==> src/rtl/sdio_cmd_capture_if.sv <==
// SDIO CMD capture bus: raw SDIO line inputs plus the deframed command towards the ctrl block.
interface sdio_cmd_capture_if;
    logic        sd_en;
    logic        sd_clk;
    logic        cmd_i;
    logic [7:0]  cmd_o;
    logic [31:0] arg_o;
    logic [6:0]  crc_o;
    logic        finsh_o;
    logic [7:0]  status;

    modport master (
        output sd_en, sd_clk, cmd_i,
        input  cmd_o, arg_o, crc_o, finsh_o, status
    );

    modport slave (
        input  sd_en, sd_clk, cmd_i,
        output cmd_o, arg_o, crc_o, finsh_o, status
    );
endinterface

==> src/rtl/sdio_cmd_capture.sv <==
// Oversamples the SDIO CMD line in the system clock domain and deframes 48-bit host commands,
// checking CRC7 and the end bit, then strobes finsh_o with the captured fields.
module sdio_cmd_capture #(
    parameter int unsigned SYNC_STAGES = 2,
    parameter int unsigned CRC_CHECK   = 1
) (
    input  logic               clk,
    input  logic               rst,
    sdio_cmd_capture_if.slave  bus
);
    localparam int unsigned FRAME_W  = 48;
    localparam int unsigned CNT_W    = 6;
    localparam int unsigned CRC_W    = 7;
    localparam int unsigned FCNT_W   = 4;
    localparam int unsigned LAST_BIT = 47;
    localparam int unsigned CRC_LAST = 39;

    typedef enum logic [1:0] {
        ST_IDLE  = 2'd0,
        ST_SHIFT = 2'd1,
        ST_DONE  = 2'd2
    } state_e;

    logic [SYNC_STAGES-1:0] sclk_sync_q, sclk_sync_d;
    logic [SYNC_STAGES-1:0] cmd_sync_q,  cmd_sync_d;
    logic                   sclk_dly_q,  sclk_dly_d;

    state_e              state_q,     state_d;
    logic [FRAME_W-1:0]  shreg_q,     shreg_d;
    logic [CNT_W-1:0]    bitcnt_q,    bitcnt_d;
    logic [CRC_W-1:0]    crc_q,       crc_d;
    logic [7:0]          cmd_q,       cmd_d;
    logic [31:0]         arg_q,       arg_d;
    logic [CRC_W-1:0]    crc_rx_q,    crc_rx_d;
    logic                finsh_q,     finsh_d;
    logic                crc_err_q,   crc_err_d;
    logic                end_err_q,   end_err_d;
    logic                dir_q,       dir_d;
    logic                busy_q,      busy_d;
    logic [FCNT_W-1:0]   frame_cnt_q, frame_cnt_d;

    logic sd_rise_c;
    logic bit_c;

    // CRC7, polynomial x^7 + x^3 + 1, MSB-first serial update
    function automatic logic [CRC_W-1:0] crc7_step(input logic [CRC_W-1:0] c, input logic b);
        logic fb;
        fb = b ^ c[CRC_W-1];
        return {c[CRC_W-2:0], 1'b0} ^ (fb ? 7'h09 : 7'h00);
    endfunction

    always_comb begin
        sclk_sync_d = {sclk_sync_q[SYNC_STAGES-2:0], bus.sd_clk};
        cmd_sync_d  = {cmd_sync_q[SYNC_STAGES-2:0],  bus.cmd_i};
        sclk_dly_d  = sclk_sync_q[SYNC_STAGES-1];
        sd_rise_c   = sclk_sync_q[SYNC_STAGES-1] & ~sclk_dly_q;
        bit_c       = cmd_sync_q[SYNC_STAGES-1];
    end

    // Deframing FSM and output capture
    always_comb begin
        state_d     = state_q;
        shreg_d     = shreg_q;
        bitcnt_d    = bitcnt_q;
        crc_d       = crc_q;
        cmd_d       = cmd_q;
        arg_d       = arg_q;
        crc_rx_d    = crc_rx_q;
        finsh_d     = 1'b0;
        crc_err_d   = crc_err_q;
        end_err_d   = end_err_q;
        dir_d       = dir_q;
        frame_cnt_d = frame_cnt_q;

        unique case (state_q)
            ST_IDLE: begin
                if (sd_rise_c && !bit_c && bus.sd_en) begin
                    state_d  = ST_SHIFT;
                    shreg_d  = {(FRAME_W-1)'(0), bit_c};
                    bitcnt_d = CNT_W'(1);
                    crc_d    = crc7_step(CRC_W'(0), bit_c);
                end
            end
            ST_SHIFT: begin
                if (!bus.sd_en) begin
                    state_d  = ST_IDLE;
                    bitcnt_d = CNT_W'(0);
                end else if (sd_rise_c) begin
                    shreg_d  = {shreg_q[FRAME_W-2:0], bit_c};
                    bitcnt_d = bitcnt_q + CNT_W'(1);
                    if (bitcnt_q <= CNT_W'(CRC_LAST)) begin
                        crc_d = crc7_step(crc_q, bit_c);
                    end
                    // End bit arrives: latch fields so finsh_o and outputs appear together
                    if (bitcnt_q == CNT_W'(LAST_BIT)) begin
                        state_d     = ST_DONE;
                        bitcnt_d    = CNT_W'(0);
                        cmd_d       = shreg_d[47:40];
                        arg_d       = shreg_d[39:8];
                        crc_rx_d    = shreg_d[7:1];
                        crc_err_d   = 1'(CRC_CHECK) & (crc_q != shreg_d[7:1]);
                        end_err_d   = ~shreg_d[0];
                        dir_d       = shreg_d[46];
                        frame_cnt_d = frame_cnt_q + FCNT_W'(1);
                        finsh_d     = 1'b1;
                    end
                end
            end
            ST_DONE: begin
                state_d = ST_IDLE;
            end
            default: begin
                state_d = ST_IDLE;
            end
        endcase

        busy_d = (state_d != ST_IDLE);
    end

    always_ff @(posedge clk or posedge rst) begin
        if (rst) begin
            sclk_sync_q <= '0;
            cmd_sync_q  <= '0;
            sclk_dly_q  <= 1'b0;
            state_q     <= ST_IDLE;
            shreg_q     <= '0;
            bitcnt_q    <= '0;
            crc_q       <= '0;
            cmd_q       <= '0;
            arg_q       <= '0;
            crc_rx_q    <= '0;
            finsh_q     <= 1'b0;
            crc_err_q   <= 1'b0;
            end_err_q   <= 1'b0;
            dir_q       <= 1'b0;
            busy_q      <= 1'b0;
            frame_cnt_q <= '0;
        end else begin
            sclk_sync_q <= sclk_sync_d;
            cmd_sync_q  <= cmd_sync_d;
            sclk_dly_q  <= sclk_dly_d;
            state_q     <= state_d;
            shreg_q     <= shreg_d;
            bitcnt_q    <= bitcnt_d;
            crc_q       <= crc_d;
            cmd_q       <= cmd_d;
            arg_q       <= arg_d;
            crc_rx_q    <= crc_rx_d;
            finsh_q     <= finsh_d;
            crc_err_q   <= crc_err_d;
            end_err_q   <= end_err_d;
            dir_q       <= dir_d;
            busy_q      <= busy_d;
            frame_cnt_q <= frame_cnt_d;
        end
    end

    assign bus.cmd_o   = cmd_q;
    assign bus.arg_o   = arg_q;
    assign bus.crc_o   = crc_rx_q;
    assign bus.finsh_o = finsh_q;
    assign bus.status  = {frame_cnt_q, busy_q, dir_q, end_err_q, crc_err_q};

endmodule

==> src/flat_wrapper.sv <==
// flat-port wrapper written by rule: the top's interface ports become plain ports
module sdio_cmd_capture_flat 
#(
    parameter int unsigned SYNC_STAGES = 2,
    parameter int unsigned CRC_CHECK   = 1
)
  (clk, rst, bus_sd_en, bus_sd_clk, bus_cmd_i, bus_cmd_o, bus_arg_o, bus_crc_o, bus_finsh_o, bus_status);
  sdio_cmd_capture_if bus_i ();
  input  logic clk;
  input  logic rst;
  input wire logic [$bits(bus_i.sd_en)-1:0] bus_sd_en;
  input wire logic [$bits(bus_i.sd_clk)-1:0] bus_sd_clk;
  input wire logic [$bits(bus_i.cmd_i)-1:0] bus_cmd_i;
  output wire logic [$bits(bus_i.cmd_o)-1:0] bus_cmd_o;
  output wire logic [$bits(bus_i.arg_o)-1:0] bus_arg_o;
  output wire logic [$bits(bus_i.crc_o)-1:0] bus_crc_o;
  output wire logic [$bits(bus_i.finsh_o)-1:0] bus_finsh_o;
  output wire logic [$bits(bus_i.status)-1:0] bus_status;
  assign bus_i.sd_en = bus_sd_en;
  assign bus_i.sd_clk = bus_sd_clk;
  assign bus_i.cmd_i = bus_cmd_i;
  assign bus_cmd_o = bus_i.cmd_o;
  assign bus_arg_o = bus_i.arg_o;
  assign bus_crc_o = bus_i.crc_o;
  assign bus_finsh_o = bus_i.finsh_o;
  assign bus_status = bus_i.status;
  sdio_cmd_capture #(.SYNC_STAGES(SYNC_STAGES), .CRC_CHECK(CRC_CHECK)) u_core (.clk(clk), .rst(rst), .bus(bus_i));
endmodule
==> config.mk <==
export PLATFORM = asap7
export DESIGN_NAME = sdio_cmd_capture_flat
export DESIGN_NICKNAME = d
export VERILOG_FILES = /design/src/rtl/sdio_cmd_capture_if.sv /design/src/rtl/sdio_cmd_capture.sv /design/src/flat_wrapper.sv
export SDC_FILE = /design/constraint.sdc
export NUM_CORES = 1
export LEC_CHECK = 0
export BUFFER_PORTS_ARGS = -buffer_cell BUFx2_ASAP7_75t_R
export CORE_AREA = 1 1 15.3 15.5
export CORNER = BC
export CTS_CLUSTER_DIAMETER = 40
export DETAILED_ROUTE_END_ITERATION = 10
export DIE_AREA = 0 0 16.3 16.5
export SETUP_SLACK_MARGIN = 10.0
export SYNTH_ARGS = -nofsm -noshare
export SYNTH_HDL_FRONTEND = slang
export SYNTH_SLANG_ARGS = --single-unit
==> constraint.sdc <==
# times in ps, capacitances in fF
create_clock -name clk -period 320 [get_ports clk]
set_input_delay 16 -clock clk [delete_from_list [all_inputs] [get_ports clk]]
set_output_delay 16 -clock clk [all_outputs]
set_load 2 [all_outputs]
==> asap7_excerpts/config.mk <==
# Excerpt of asap7/config.mk
# A value set with ?= is a default, which the design's own settings replace.
export DONT_USE_CELLS          = *x1p*_ASAP7* *xp*_ASAP7*
export DONT_USE_CELLS          += SDF* ICG*
export IO_PLACER_H             ?= M4
export IO_PLACER_V             ?= M5
export MIN_ROUTING_LAYER       ?= M2
export MIN_CLK_ROUTING_LAYER   ?= M4
export MAX_ROUTING_LAYER       ?= M7
==> asap7_excerpts/tech.lef <==
# Excerpt of asap7/lef/asap7_tech_1x_201209.lef
LAYER M1
  TYPE ROUTING ;
  DIRECTION VERTICAL ;
  PITCH 0.036 ;
  WIDTH 0.018 ;
END M1
LAYER M2
  TYPE ROUTING ;
  DIRECTION HORIZONTAL ;
  WIDTH 0.018 ;
  PITCH 0.045 0.036 ;
END M2
LAYER M3
  TYPE ROUTING ;
  DIRECTION VERTICAL ;
  PITCH 0.036 ;
  WIDTH 0.018 ;
END M3
LAYER M4
  TYPE ROUTING ;
  DIRECTION HORIZONTAL ;
  PITCH 0.048 ;
  WIDTH 0.024 ;
END M4
LAYER M5
  TYPE ROUTING ;
  DIRECTION VERTICAL ;
  PITCH 0.048 ;
  WIDTH 0.024 ;
END M5
LAYER M6
  TYPE ROUTING ;
  DIRECTION HORIZONTAL ;
  PITCH 0.064 ;
  WIDTH 0.032 ;
END M6
LAYER M7
  TYPE ROUTING ;
  DIRECTION VERTICAL ;
  PITCH 0.064 ;
  WIDTH 0.032 ;
  TYPE ROUTING ;
  DIRECTION VERTICAL ;
END M7
# Excerpt of asap7/lef/asap7sc7p5t_28_R_1x_220121a.lef
SITE asap7sc7p5t
  CLASS CORE ;
  SIZE 0.054 BY 0.270 ;
END asap7sc7p5t
==> asap7_excerpts/setRC.tcl <==
# Excerpt of asap7/setRC.tcl
# kohm/um and fF/um, for estimates until the routed wires are extracted.
set_layer_rc -layer M2 -resistance 4.62311E-02 -capacitance 1.84542E-01
set_layer_rc -layer M3 -resistance 3.63251E-02 -capacitance 1.53955E-01
set_layer_rc -layer M4 -resistance 2.03083E-02 -capacitance 1.89434E-01
set_layer_rc -layer M5 -resistance 1.93005E-02 -capacitance 1.71593E-01
set_layer_rc -layer M6 -resistance 1.18619E-02 -capacitance 1.76146E-01
set_layer_rc -layer M7 -resistance 1.25311E-02 -capacitance 1.47030E-01
set_wire_rc -signal -resistance 3.23151E-02 -capacitance 1.73323E-01
set_wire_rc -clock -resistance 5.13971E-02 -capacitance 1.44549E-01
==> asap7_excerpts/cells.lib <==
/* Excerpt of the cell library that the flow read, with its values unchanged. It holds, for a
   selection of cell families, the type with the most instances after synthesis (run 1). It also
   covers part of the worst setup path after synthesis (run 1). Delay tables are given for some arcs
   of that path. Of an arc's conditions, only those that set its delay on the path are kept. Units
   and nominal conditions, the same in each file, are given once. Everything else is left out. */
/* asap7/lib/NLDM/asap7sc7p5t_AO_RVT_FF_nldm_211120.lib.gz */
library (asap7sc7p5t_AO_RVT_FF_nldm_211120) {
  delay_model : table_lookup;
  capacitive_load_unit (1,ff);
  leakage_power_unit : "1pW";
  time_unit : "1ps";
  voltage_unit : "1V";
  nom_temperature : 0;
  nom_voltage : 0.77;
  operating_conditions (PVT_0P77V_0C) {
    process : 1;
    temperature : 0;
    voltage : 0.77;
  }
  cell (AOI21x1_ASAP7_75t_R) {
    area : 0.11664;
    leakage_power () {
      value : 80.7926;
    }
    pin (Y) {
      direction : output;
      function : "(!A1 * !B) + (!A2 * !B)";
      max_capacitance : 23.04;
    }
    pin (A1) {
      direction : input;
      capacitance : 1.23979;
      rise_capacitance : 1.22328;
      fall_capacitance : 1.23979;
    }
    pin (A2) {
      direction : input;
      capacitance : 1.08977;
      rise_capacitance : 1.08884;
      fall_capacitance : 1.08977;
    }
    pin (B) {
      direction : input;
      capacitance : 1.24162;
      rise_capacitance : 1.24162;
      fall_capacitance : 1.23913;
    }
  }
}
/* asap7/lib/NLDM/asap7sc7p5t_INVBUF_RVT_FF_nldm_220122.lib.gz */
library (asap7sc7p5t_INVBUF_RVT_FF_nldm_211120) {
  lu_table_template (delay_template_7x7_x1) {
    variable_1 : input_net_transition;
    variable_2 : total_output_net_capacitance;
  }
  cell (INVx1_ASAP7_75t_R) {
    area : 0.04374;
    leakage_power () {
      value : 32.6162;
    }
    pin (Y) {
      direction : output;
      function : "!A";
      max_capacitance : 46.08;
    }
    pin (A) {
      direction : input;
      capacitance : 0.683716;
      rise_capacitance : 0.683678;
      fall_capacitance : 0.683716;
    }
  }
  cell (INVx3_ASAP7_75t_R) {
    area : 0.0729;
    pin (Y) {
      direction : output;
      function : "!A";
      max_capacitance : 92.16;
      timing () {
        related_pin : "A";
        timing_sense : negative_unate;
        timing_type : combinational;
        cell_rise (delay_template_7x7_x1) {
          index_1 ("5, 10, 20, 40, 80, 160, 320");
          index_2 ("1.44, 2.88, 5.76, 11.52, 23.04, 46.08, 92.16");
          values ( \
            "4.33433, 5.65107, 8.23892, 13.3623, 23.5217, 43.7981, 84.3737", \
            "5.52383, 7.24391, 9.95335, 15.153, 25.1597, 45.4934, 86.1484", \
            "7.22276, 9.47072, 13.0249, 18.538, 28.7518, 48.9035, 89.4119", \
            "9.57215, 12.661, 17.4437, 24.6843, 35.7871, 55.9873, 96.3347", \
            "12.9264, 17.0005, 23.4641, 32.9358, 47.7739, 70.1984, 110.854", \
            "17.9092, 23.2924, 31.8372, 44.9038, 64.3855, 94.2093, 139.247", \
            "25.3584, 32.4478, 43.6872, 61.1956, 87.5443, 127.245, 186.824" \
          );
        }
      }
    }
    pin (A) {
      direction : input;
      capacitance : 1.95945;
      rise_capacitance : 1.95867;
      fall_capacitance : 1.95945;
    }
  }
}
/* asap7/lib/NLDM/asap7sc7p5t_OA_RVT_FF_nldm_211120.lib.gz */
library (asap7sc7p5t_OA_RVT_FF_nldm_211120) {
  lu_table_template (delay_template_7x7_x1) {
    variable_1 : input_net_transition;
    variable_2 : total_output_net_capacitance;
  }
  cell (OA22x2_ASAP7_75t_R) {
    area : 0.1458;
    pin (Y) {
      direction : output;
      function : "(A1 * B1) + (A1 * B2) + (A2 * B1) + (A2 * B2)";
      max_capacitance : 92.16;
      timing () {
        related_pin : "B1";
        timing_sense : positive_unate;
        timing_type : combinational;
        when : "(A1 * !A2 * !B2)";
        cell_rise (delay_template_7x7_x1) {
          index_1 ("5, 10, 20, 40, 80, 160, 320");
          index_2 ("1.44, 2.88, 5.76, 11.52, 23.04, 46.08, 92.16");
          values ( \
            "16.8608, 19.4098, 23.8008, 31.7477, 47.0563, 77.4054, 137.966", \
            "17.8633, 20.4267, 24.8035, 32.7521, 48.0689, 78.4126, 138.974", \
            "19.8307, 22.3707, 26.731, 34.6811, 49.9886, 80.3362, 140.895", \
            "22.8545, 25.4623, 29.9362, 37.8866, 53.2325, 83.5702, 144.135", \
            "27.2043, 29.8854, 34.3853, 42.4588, 57.8235, 88.1941, 148.771", \
            "32.6927, 35.5331, 40.1448, 48.3596, 63.6548, 94.0844, 154.712", \
            "39.1794, 42.4261, 47.3934, 55.7042, 71.2705, 101.596, 162.205" \
          );
        }
      }
    }
    pin (A1) {
      direction : input;
      capacitance : 0.610814;
      rise_capacitance : 0.603169;
      fall_capacitance : 0.610814;
    }
    pin (A2) {
      direction : input;
      capacitance : 0.649591;
      rise_capacitance : 0.649288;
      fall_capacitance : 0.649591;
    }
    pin (B1) {
      direction : input;
      capacitance : 0.563203;
      rise_capacitance : 0.563203;
      fall_capacitance : 0.562858;
    }
    pin (B2) {
      direction : input;
      capacitance : 0.618206;
      rise_capacitance : 0.618206;
      fall_capacitance : 0.611621;
    }
  }
  cell (OAI21x1_ASAP7_75t_R) {
    area : 0.11664;
    leakage_power () {
      value : 91.5746;
    }
    pin (Y) {
      direction : output;
      function : "(!A1 * !A2) + (!B)";
      max_capacitance : 46.08;
    }
    pin (A1) {
      direction : input;
      capacitance : 1.23921;
      rise_capacitance : 1.23921;
      fall_capacitance : 1.22492;
    }
    pin (A2) {
      direction : input;
      capacitance : 1.07892;
      rise_capacitance : 1.07761;
      fall_capacitance : 1.07892;
    }
    pin (B) {
      direction : input;
      capacitance : 1.37889;
      rise_capacitance : 1.37827;
      fall_capacitance : 1.37889;
    }
  }
}
/* asap7/lib/NLDM/asap7sc7p5t_SIMPLE_RVT_FF_nldm_211120.lib.gz */
library (asap7sc7p5t_SIMPLE_RVT_FF_nldm_250407) {
  cell (OR4x1_ASAP7_75t_R) {
    area : 0.10206;
    cell_leakage_power : 68.2901;
    leakage_power () {
      value : 68.2901;
    }
    pin (Y) {
      direction : output;
      function : "(A) + (B) + (C) + (D)";
      max_capacitance : 46.08;
    }
    pin (A) {
      direction : input;
      capacitance : 0.65693;
      rise_capacitance : 0.65693;
      fall_capacitance : 0.65538;
    }
    pin (B) {
      direction : input;
      capacitance : 0.613645;
      rise_capacitance : 0.602144;
      fall_capacitance : 0.613645;
    }
    pin (C) {
      direction : input;
      capacitance : 0.612334;
      rise_capacitance : 0.599666;
      fall_capacitance : 0.612334;
    }
    pin (D) {
      direction : input;
      capacitance : 0.630443;
      rise_capacitance : 0.61667;
      fall_capacitance : 0.630443;
    }
  }
}
/* asap7/lib/NLDM/asap7sc7p5t_SEQ_RVT_FF_nldm_220123.lib */
library (asap7sc7p5t_SEQ_RVT_FF_nldm_220123) {
  cell (DFFASRHQNx1_ASAP7_75t_R) {
    area : 0.37908;
    leakage_power () {
      value : 190.671;
    }
    pin (QN) {
      direction : output;
      function : "IQN";
      max_capacitance : 46.08;
    }
    pin (CLK) {
      direction : input;
      capacitance : 0.503152;
      rise_capacitance : 0.503152;
      fall_capacitance : 0.502958;
    }
    pin (D) {
      direction : input;
      capacitance : 0.623429;
      rise_capacitance : 0.623429;
      fall_capacitance : 0.620511;
    }
    pin (RESETN) {
      direction : input;
      capacitance : 0.802909;
      rise_capacitance : 0.802909;
      fall_capacitance : 0.800303;
    }
    pin (SETN) {
      direction : input;
      capacitance : 1.16446;
      rise_capacitance : 1.16211;
      fall_capacitance : 1.16446;
    }
    ff (IQN,IQNN) {
      clear : "!SETN";
      clocked_on : "CLK";
      next_state : "!D";
      preset : "!RESETN";
    }
  }
}
# == Cells and area after synthesis (run 1), for the excerpt's cell types ==
# synth_cell_usage
cell_type,count,total_area_um2
DFFASRHQNx1,121,45.869
INVx1,67,2.931
OAI21x1,53,6.182
AOI21x1,51,5.949
OR4x1,51,5.205
OA22x2,1,0.146
INVx3,1,0.073
other types (24),162,15.834
total,507,82.187

# == Cell delays on the worst setup path before layout (run 1) ==
# No wires, ideal clock.
# synth_launch
path_type,flip-flop to flip-flop
launch_clock_arrival_ps,0.0
# synth_path_arcs
cell_type,arc,edge_in_out,in_slew_ps,load_fF,arc_delay_ps,t_out_ps
DFFASRHQNx1,CLK->QN,rise->fall,0.0,6.34,56.4,56.4
INVx3,A->Y,fall->rise,43.1,6.15,18.4,74.8
AND5x2,C->Y,rise->rise,22.6,7.34,40.0,114.8
BUFx4f,A->Y,rise->rise,29.4,6.40,21.0,135.8
AND4x1,D->Y,rise->rise,13.3,0.56,21.8,157.7
OA22x2,B1->Y,rise->rise,9.8,0.62,16.4,174.0
# synth_capture
arrival_time_ps,174.0
required_ps,305.3
setup_slack_ps,131.3

==> flow_metrics.env, run 1 <==
export IMPL_routed_wl_um=1501
export IMPL_fin_area_um2=98.84
export IMPL_place_congestion=0.5236
export IMPL_post_synthesis_area_per_instance_um2=0.1621
export IMPL_syn_inst=507
export IMPL_num_rows=53
export IMPL_intPower_w=0.0009586
export IMPL_clock_tree_from_tritoncts="built"
export IMPL_cp_required_ps=364
export IMPL_endpoint_kind="flop"
export IMPL_cts_hold_bufs=12
export IMPL_yosys_area_top_type="DFFASRHQNx1"
export IMPL_place_area_um2=92.63
export IMPL_cts_num_sinks=121
export IMPL_hpwlAfterDp_um=977.2
export IMPL_cts_resized=0
export IMPL_final_setup_tns_ps=0
export IMPL_power_per_cell_area_mw_per_mm2=13650
export IMPL_setup_ws_ps=34.77
export IMPL_dominantRegCellSynth="DFFASRHQNx1"
export IMPL_worst_pin_slew_ps=198.8
export IMPL_grt_first_pass_wirelength_um=2519
export IMPL_via_count=5338
export IMPL_pin_count=61
export IMPL_leading_post_synthesis_cells_by_instance_count="DFFASRHQNx1, INVx1, OAI21x1"
export IMPL_design_core_area_um2=204.0
export IMPL_drt_pre_antenna_iters=4
export IMPL_seq_power_share=0.400
export IMPL_cts_repair_timing_setup_buffer_count=0
export IMPL_irDropWorstVdd_v=0.004343
export IMPL_clk_tree_root_cell="BUFx4"
export IMPL_crit_path_start_kind="flop"
export IMPL_critical_setup_path_class="flop to flop"
export IMPL_power_clock_fraction=0.482
export IMPL_switching_share=0.2897
export IMPL_count_of_inserted_antenna_diode_cells=0
export IMPL_total_cts_buffers=17
export IMPL_globalRouteOverflowTotal=0
export IMPL_syn2layout_area_growth_pct=20.26
export IMPL_layout_drive_gt1_share=0.2103
export IMPL_final_period_demand_of_the_worst_path_ps=285.2
export IMPL_synth_yosys_warnings=1
export IMPL_worst_hold_path_type="primary input to asynchronous set/reset pin"
export IMPL_slew_violations=0
export IMPL_slew_headroom=0.3787
export IMPL_critical_path_arrival_ps=329
export IMPL_die_h_um=16.50
export IMPL_power_share_combinational=0.117
export IMPL_utilization=0.4845
export IMPL_status="finished, final reports clean"
export IMPL_worst_setup_hold_path_clk_slew_ps=11
export IMPL_proportion_of_synthesized_flip_flops_having_asynchronous_set_or_reset=1.000
export IMPL_path_max_fanout=55
export IMPL_synth_cell_types=31
export IMPL_setup_violations_final=0
export IMPL_cts_max_path_buffers=2
export IMPL_floorplan_initialDensity=0.4029
export IMPL_total_switching_power_w=0.0003909
export IMPL_period_share=0.8914
export IMPL_wire_per_inst_um=1.865
export IMPL_grt_use_total=0.07248
export IMPL_drt_initial_drc_count=132
export IMPL_finalClockSkew_ps=3.895
export IMPL_clock_fmax_mhz=3506
export IMPL_grt_max_degree=73
export IMPL_cap_violations=0
export IMPL_synth_yosys_seq_area_share=0.5581
export IMPL_post_synth_top_count_cell="DFFASRHQNx1"
export IMPL_worstSkewPairLatency_ps=62
export IMPL_die_area_um2=269.0
export IMPL_ffs_latches_synth=121
export IMPL_io_buffers=60
export IMPL_synth_top_cell_area_share=0.5581
export IMPL_post_drt_via_cell_ratio=6.631
export IMPL_post_route_drc_count=0
export IMPL_final_net_count=692
export IMPL_die_w_um=16.30
export IMPL_drtAntennaViolNets=0
export IMPL_grt_pass1_vias=5160
export IMPL_synthTopCellsByArea="DFFASRHQNx1, OAI21x1, AOI21x1"
export IMPL_finalHoldViolCount=0
export IMPL_power_leakage_nw=51.73
export IMPL_syn_cell_area_um2=82.19
export IMPL_cts_htree_levels=4
export IMPL_detailedPlace_worstSlack_ps=61.95
export IMPL_unrepaired_setup_endpoints_after_global_routing="false"
## worst max-delay path, cell delays in order (launching register included)
cell and delay [ps]:
DFFASRHQNx1 72, NAND2x1 28, AO21x1 22, BUFx3 39, NOR3x1 59, OAI22x1 18
## kinds of logic (layout without fill, tap and decap cells)
group	Yosys count	after routing	synth area share
compound gates	121	121	0.1715
xor+xnor	12	12	0.02342
buf+inv	115	187	0.08125
flops	121	121	0.5581
other cells	1	121	0.0005322
simple gates	137	137	0.1652
## per-layer routing
metal / GRT usage / wire [µm] / share of wire / vias to the layer above
M7: 0 / 0 / 0 / -
M6: 0 / 0 / 0 / 0
M5: 0.02092 / 34 / 0.023 / 0
M4: 0.02785 / 128 / 0.085 / 38
M3: 0.1441 / 750 / 0.50 / 259
M2: 0.1639 / 588 / 0.39 / 3045
M1: - / - / - / 1996
## power by group through the flow
stage / Combinational [W] / Sequential (W) / Clock (W)
floorplan: 0.000146 / 0.000545 / 0
global placement: 0.000152 / 0.000549 / 0
detailed placement: 0.000154 / 0.000549 / 0
CTS: 0.000157 / 0.000540 / 0.000659
global route: 0.000167 / 0.000544 / 0.000680
finish: 0.000159 / 0.000540 / 0.000651
## cell usage in the layout, fill, tap and decap left out, types with 12 or more instances in the layout
cell type      n
BUFx10        16
AND3x1        51
BUFx2         74
INVx1         66
XNOR2x2       12
OR4x1         51
TIEHIx1      121
OAI21x1       53
DFFASRHQNx1  121
AOI21x1       51
## worst paths after layout
kind,startpoint,to,slack [ps],depth (start not counted)
worst min register to register,u_core.sclk_sync_q[0]$_DFF_PP0_,u_core.sclk_sync_q[1]$_DFF_PP0_,31,1
max in group asynchronous,rst,u_core.bus.arg_o[6]$_DFFE_PP0P_,206,5
worst max-delay path,u_core.bus.finsh_o$_DFF_PP0_,u_core.crc_q[3]$_DFFE_PP0P_,35,5
worst max register to register,u_core.bus.finsh_o$_DFF_PP0_,u_core.crc_q[3]$_DFFE_PP0P_,35,5
worst min-delay path,rst,u_core.bus.arg_o[10]$_DFFE_PP0P_,0.1,4
min in group clk,bus_sd_en,u_core.bitcnt_q[1]$_DFFE_PP0P_,4,4
## layout make-up
| class | instances | area [µm²] |
|---|---|---|
| inverter | 70 | 3.178 |
| tie | 121 | 5.293 |
| multi-input combinational | 270 | 29.66 |
| sequential | 121 | 45.87 |
| tap | 106 | 3.091 |
| fill | 1021 | 105.2 |
| timing repair buffer | 86 | 6.561 |
| clock buffer | 22 | 4.476 |
| clock inverter | 9 | 0.7144 |
## state kept, by name, summed over array words and instances (netlist names), 4 cells and up
signal	count
u_core.frame_cnt_q	4
u_core.bus.cmd_o	8
u_core.shreg_q	47
u_core.crc_q	7
u_core.bus.crc_o	7
u_core.bitcnt_q	6
u_core.bus.arg_o	32
## stage by stage
| stage | power [W] | hold slack (ps) | instances |
|---|---|---|---|
| after global placement | 0.0007009 | 17.21 | 760 |
| after floorplan | 0.0006906 | 6.028 | 627 |
| after detailed placement | 0.0007030 | 17.21 | 760 |
| final | 0.001350 | 0.1447 | 805 |
| after global routing | 0.001391 | 1.505 | 805 |
| after CTS | 0.001356 | 0.3386 | 803 |
(Power assumes the default switching activity.)
==> inputs of run 2 (changes only) <==
- RECOVER_POWER: not set -> 100
==> run 2 against run 1 <==
The run now ends with max-capacitance violations, max-slew violations unresolved. Wire length down 0.20%. Utilization down 0.19 points. First-iteration DRC count down 3.8%. Maximum frequency up 1.5%. Combinational power about the same. Sequential cell count unchanged. Worst setup slack better by 4.3 ps. Die area unchanged. Non-clock buffer count unchanged. Critical path depth unchanged. Sequential power about the same. Count of clock-buffer cells in the layout unchanged. Critical path type unchanged. Largest power group unchanged. Highest routed layer unchanged.
==> flow_metrics.env, run 2 (synthesis gave the netlist of run 1 again) <==
export IMPL_r2r_end="u_core.frame_cnt_q[3]$_DFFE_PP0P_"
export IMPL_worst_setup_hold_path_clk_slew_ps=11
export IMPL_crit_path_start_kind="flop"
export IMPL_routed_wl_um=1498
export IMPL_die_w_um=16.30
export IMPL_status="finished with violations"
export IMPL_cap_violations=1
export IMPL_layout_drive_gt1_share=0.2017
export IMPL_fill_cells=1029
export IMPL_drt_pre_antenna_iters=4
export IMPL_clock_fmax_mhz=3559
export IMPL_cts_htree_levels=4
export IMPL_clk_tree_root_cell="BUFx4"
export IMPL_final_period_demand_of_the_worst_path_ps=281.0
export IMPL_timing_hold_worst_endpoint="u_core.bitcnt_q[1]$_DFFE_PP0P_"
export IMPL_globalRouteOverflowTotal=0
export IMPL_place_congestion=0.5236
export IMPL_worst_pin_slew_ps=460.1
export IMPL_power_per_cell_area_mw_per_mm2=13710
export IMPL_critical_setup_path_class="flop to flop"
export IMPL_setup_violations_final=0
export IMPL_path_max_fanout=53
export IMPL_r2r_start="u_core.state_q[0]$_DFF_PP0_"
export IMPL_timing_hold_worst_start="bus_sd_en"
export IMPL_post_drt_via_cell_ratio=6.594
export IMPL_category_of_cells_accounting_for_the_largest_share_of_critical_path_delay="buffers and inverters"
export IMPL_worst_path_buffer_plus_inverter_count=2
export IMPL_irDropWorstVdd_v=0.004435
export IMPL_most_common_layout_cells="DFFASRHQNx1, TIEHIx1, BUFx2, INVx1, OAI21x1"
export IMPL_cells_along_the_critical_path="INVx1 > AND5x2 > BUFx2 > AND5x1 > XNOR2x2"
export IMPL_die_h_um=16.50
export IMPL_finalHoldViolCount=0
export IMPL_grt_first_pass_wirelength_um=2519
export IMPL_hpwlAfterDp_um=977.2
export IMPL_drt_initial_drc_count=127
export IMPL_slowest_cell_delay_on_critical_path_ps=68
export IMPL_worstSkewPairLatency_ps=62
export IMPL_worst_hold_path_type="primary input to flop"
export IMPL_cts_num_sinks=121
export IMPL_num_rows=53
export IMPL_total_cts_buffers=17
export IMPL_setup_reg_to_reg_worst_slack_ps=39
export IMPL_final_setup_tns_ps=0
export IMPL_design_core_area_um2=204.0
export IMPL_slew_violations=73
export IMPL_grt_use_total=0.07248
export IMPL_final_net_count=692
export IMPL_critical_path_arrival_ps=327
export IMPL_grt_pass1_vias=5160
export IMPL_critPathSlowestCell="BUFx2"
export IMPL_multi_input_comb_area_um2=29.54
export IMPL_drtAntennaViolNets=0
export IMPL_largest_register_ff_count=47
export IMPL_clock_tree_from_tritoncts="built"
export IMPL_count_of_inserted_antenna_diode_cells=0
export IMPL_ff2ff_path_depth=5
export IMPL_utilization=0.4826
export IMPL_grt_max_degree=73
export IMPL_endpoint_kind="flop"
export IMPL_slew_headroom=-0.4379
export IMPL_syn2layout_area_growth_pct=19.78
export IMPL_regMostFlops="u_core.shreg_q"
export IMPL_period_share=0.8780
export IMPL_wire_per_inst_um=1.861
export IMPL_cts_resized=0
export IMPL_unrepaired_setup_endpoints_after_global_routing="false"
export IMPL_power_leakage_nw=51.16
export IMPL_floorplan_initialDensity=0.4029
export IMPL_finalClockSkew_ps=3.850
export IMPL_post_route_drc_count=0
export IMPL_failing_checks="max-capacitance violations, max-slew violations"
export IMPL_via_count=5308
export IMPL_io_buffers=60
export IMPL_timing_hold_worst_path_depth=4
export IMPL_regArea_um2=45.87
export IMPL_cp_required_ps=366
export IMPL_pin_count=61
export IMPL_die_area_um2=269.0
export IMPL_cts_max_path_buffers=2
-- run 2: worst reg2reg max path, stage by stage, from the launching register on --
cell and delay (ps):
DFFASRHQNx1 59, INVx1 36, AND5x2 36, BUFx2 68, AND5x1 45, XNOR2x2 22
-- run 2: power breakdown --
part | switching [W] | internal (W) | leakage [nW]
clock | 0.000244 | 0.000407 | 4.78
combinational | 0.0000912 | 0.0000663 | 32.5
sequential | 0.0000547 | 0.000486 | 13.9
-- run 2: worst max-delay path by stage --
stage	slack, ps	start	end	cells after the start
floorplan	80	rst	u_core.bitcnt_q[0]$_DFFE_PP0P_	1
global placement	64	u_core.bus.finsh_o$_DFF_PP0_	u_core.crc_q[3]$_DFFE_PP0P_	5
detailed placement	62	u_core.bus.finsh_o$_DFF_PP0_	u_core.crc_q[3]$_DFFE_PP0P_	5
CTS	59	u_core.bus.finsh_o$_DFF_PP0_	u_core.crc_q[3]$_DFFE_PP0P_	5
global route	32	u_core.state_q[0]$_DFF_PP0_	u_core.frame_cnt_q[3]$_DFFE_PP0P_	5
finish	39	u_core.state_q[0]$_DFF_PP0_	u_core.frame_cnt_q[3]$_DFFE_PP0P_	5
-- run 2: area by class of cell --
cell class / instances / share of cell area
flip-flops and latches: 121 / 0.4659
multi-input cells: 270 / 0.3001
repair buffers: 86 / 0.06502
tie cells: 121 / 0.05376
clock buffers: 22 / 0.04547
well taps: 106 / 0.03140
inverters: 70 / 0.03110
clock inverters: 9 / 0.007257
-- run 2: routing by layer --
metal	up-vias	GRT usage	wire length, µm
M7	-	0	0
M6	0	0	0
M5	0	0.02092	35
M4	41	0.02785	138
M3	283	0.1441	746
M2	2988	0.1639	579
M1	1996	-	-
-- run 2: through the flow --
stage,power (W),worst slack [ps],hold slack (ps),cells,instance area (µm²)
final,0.001350,39.03,3.992,805,98.44
after global routing,0.001391,31.96,1.505,805,98.44
after CTS,0.001356,59.19,0.3386,803,98.69
after detailed placement,0.0007030,61.95,17.21,760,92.63
after global placement,0.0007009,64.33,17.21,760,92.63
after floorplan,0.0006906,79.56,6.028,627,87.44
-- run 2: repair_timing --
item,4_1_cts,5_1_grt
endpoints found under the hold margin,34,11
setup buffers,0,0
hold buffers,12,2
==> inputs of run 3 (changes only) <==
- HOLD_SLACK_MARGIN: not set -> 10.0
==> run 3 against run 2 <==
The flow still finishes with violations (max-capacitance violations, max-slew violations). Die area did not move. First-iteration DRC count increased by 13%. Non-clock buffer count is 3 higher. Power increased by 0.18%. Clock power hardly changed. Worst hold slack better by 10 ps. Clock skew up 0.20 ps. Cell area up 0.22%. Worst setup slack got worse by 11 ps. Critical endpoint is now u_core.crc_q[3]$_DFFE_PP0P_. Largest cell class unchanged.
==> flow_metrics.env, run 3 (synthesis gave the netlist of run 1 again) <==
export IMPL_setup_violations_final=0
export IMPL_drt_pre_antenna_iters=4
export IMPL_critical_setup_path_class="flop to flop"
export IMPL_grt_first_pass_wirelength_um=2523
export IMPL_fill_cells=1036
export IMPL_worst_setup_hold_path_clk_slew_ps=11
export IMPL_final_setup_tns_ps=0
export IMPL_cts_repair_timing_setup_buffer_count=0
export IMPL_grt_max_degree=73
export IMPL_finalClockSkew_ps=4.048
export IMPL_pin_count=61
export IMPL_endpoint_kind="flop"
export IMPL_die_area_um2=269.0
export IMPL_drt_initial_drc_count=143
export IMPL_hpwlAfterDp_um=977.2
export IMPL_floorplan_initialDensity=0.4029
export IMPL_slew_violations=73
export IMPL_post_drt_via_cell_ratio=6.670
export IMPL_clock_tree_from_tritoncts="built"
export IMPL_grt_pass1_vias=5167
export IMPL_layout_drive_gt1_share=0.2051
export IMPL_place_congestion=0.5236
export IMPL_num_rows=53
export IMPL_total_cts_buffers=17
export IMPL_critPathSlowestCell="DFFASRHQNx1"
export IMPL_via_count=5389
export IMPL_design_core_area_um2=204.0
export IMPL_io_buffers=60
export IMPL_wire_per_inst_um=1.863
export IMPL_cap_violations=1
export IMPL_cts_resized=0
export IMPL_timing_hold_worst_path_depth=6
export IMPL_cts_hold_bufs=15
export IMPL_multi_input_comb_area_um2=29.54
export IMPL_path_max_fanout=55
export IMPL_irDropWorstVdd_v=0.004451
export IMPL_worst_hold_path_type="primary input to flop"
export IMPL_die_h_um=16.50
export IMPL_cts_max_path_buffers=2
export IMPL_ff2ff_path_depth=5
export IMPL_largest_register_ff_count=47
export IMPL_die_w_um=16.30
export IMPL_power_leakage_nw=51.29
export IMPL_finalHoldWorstSlack_ps=13.96
export IMPL_syn2layout_area_growth_pct=20.05
export IMPL_clock_fmax_mhz=3420
export IMPL_failing_checks="max-capacitance violations, max-slew violations"
export IMPL_regMostFlops="u_core.shreg_q"
export IMPL_post_route_drc_count=0
export IMPL_utilization=0.4836
export IMPL_cp_required_ps=364
export IMPL_cells_along_the_critical_path="NAND2x1 > AO21x1 > BUFx3 > NOR3x1 > OAI22x1"
export IMPL_worstSkewPairLatency_ps=62
export IMPL_crit_path_start_kind="flop"
export IMPL_drtAntennaViolNets=0
export IMPL_grt_use_total=0.07261
export IMPL_slew_headroom=-0.4598
export IMPL_final_period_demand_of_the_worst_path_ps=292.4
export IMPL_slowest_cell_delay_on_critical_path_ps=69
export IMPL_routed_wl_um=1505
export IMPL_power_per_cell_area_mw_per_mm2=13710
export IMPL_unrepaired_setup_endpoints_after_global_routing="false"
export IMPL_setup_reg_to_reg_worst_slack_ps=28
export IMPL_most_common_layout_cells="DFFASRHQNx1, TIEHIx1, BUFx2, INVx1, OAI21x1"
export IMPL_period_share=0.9137
export IMPL_final_net_count=695
export IMPL_worst_pin_slew_ps=467.1
export IMPL_cts_htree_levels=4
export IMPL_cts_num_sinks=121
export IMPL_finalHoldViolCount=0
export IMPL_status="finished with violations"
export IMPL_clk_tree_root_cell="BUFx4"
export IMPL_regArea_um2=45.87
export IMPL_count_of_inserted_antenna_diode_cells=0
export IMPL_globalRouteOverflowTotal=0
export IMPL_critical_path_arrival_ps=337
-- run 3: metal layers --
layer	share of wire	global-route usage	vias up	wire length [µm]
M7	0	0	-	0
M3	0.50	0.1445	276	753
M6	0	0	0	0
M4	0.079	0.02785	40	119
M1	-	-	2002	-
M5	0.024	0.02092	0	36
M2	0.40	0.1640	3071	596
-- run 3: critical path: cells and delay by family (launching register included) --
kind                   cells  cell delay, ps
buffers and inverters      1              30
and+or+nand+nor            2              92
DFF                        1              69
AOI/OAI and AO/OA          2              38
-- run 3: per-stage QoR --
step           std cells  area (µm²)   power, W  worst slack (ps)
5_1_grt              808       98.66   0.001393             31.96
2_1_floorplan        627       87.44  0.0006906             79.56
3_5_place_dp         760       92.63  0.0007030             61.95
6_report             808       98.66   0.001352             27.62
4_1_cts              806       98.91   0.001357             59.19
3_3_place_gp         760       92.63  0.0007009             64.33
-- run 3: report_power, final --
group | switching (W) | internal, W | leakage, nW | total (W)
Combinational | 0.0000914 | 0.0000675 | 32.6 | 0.000159
Clock | 0.000245 | 0.000407 | 4.78 | 0.000652
Sequential | 0.0000548 | 0.000486 | 13.9 | 0.000541
Total | 0.000391 | 0.000961 | 51.3 | 0.00135
-- run 3: worst paths after layout --
kind                                                 startpoint                               end
worst max-delay path               u_core.bus.finsh_o$_DFF_PP0_       u_core.crc_q[3]$_DFFE_PP0P_
max in group asynchronous                                   rst   u_core.bus.arg_o[6]$_DFFE_PP0P_
worst min register to register  u_core.sclk_sync_q[0]$_DFF_PP0_   u_core.sclk_sync_q[1]$_DFF_PP0_
worst min-delay path                                  bus_cmd_i    u_core.cmd_sync_q[0]$_DFF_PP0_
min in group asynchronous                                   rst  u_core.bus.arg_o[10]$_DFFE_PP0P_
worst max register to register     u_core.bus.finsh_o$_DFF_PP0_       u_core.crc_q[3]$_DFFE_PP0P_
-- run 3: area by class of cell --
cell class | count | share of cell area
Clock inverter | 9 | 0.007241
Inverter | 70 | 0.03103
Tie cell | 121 | 0.05364
Sequential cell | 121 | 0.4649
Clock buffer | 22 | 0.04537
Timing Repair Buffer | 89 | 0.06709
Multi-Input combinational cell | 270 | 0.2994
Tap cell | 106 | 0.03133
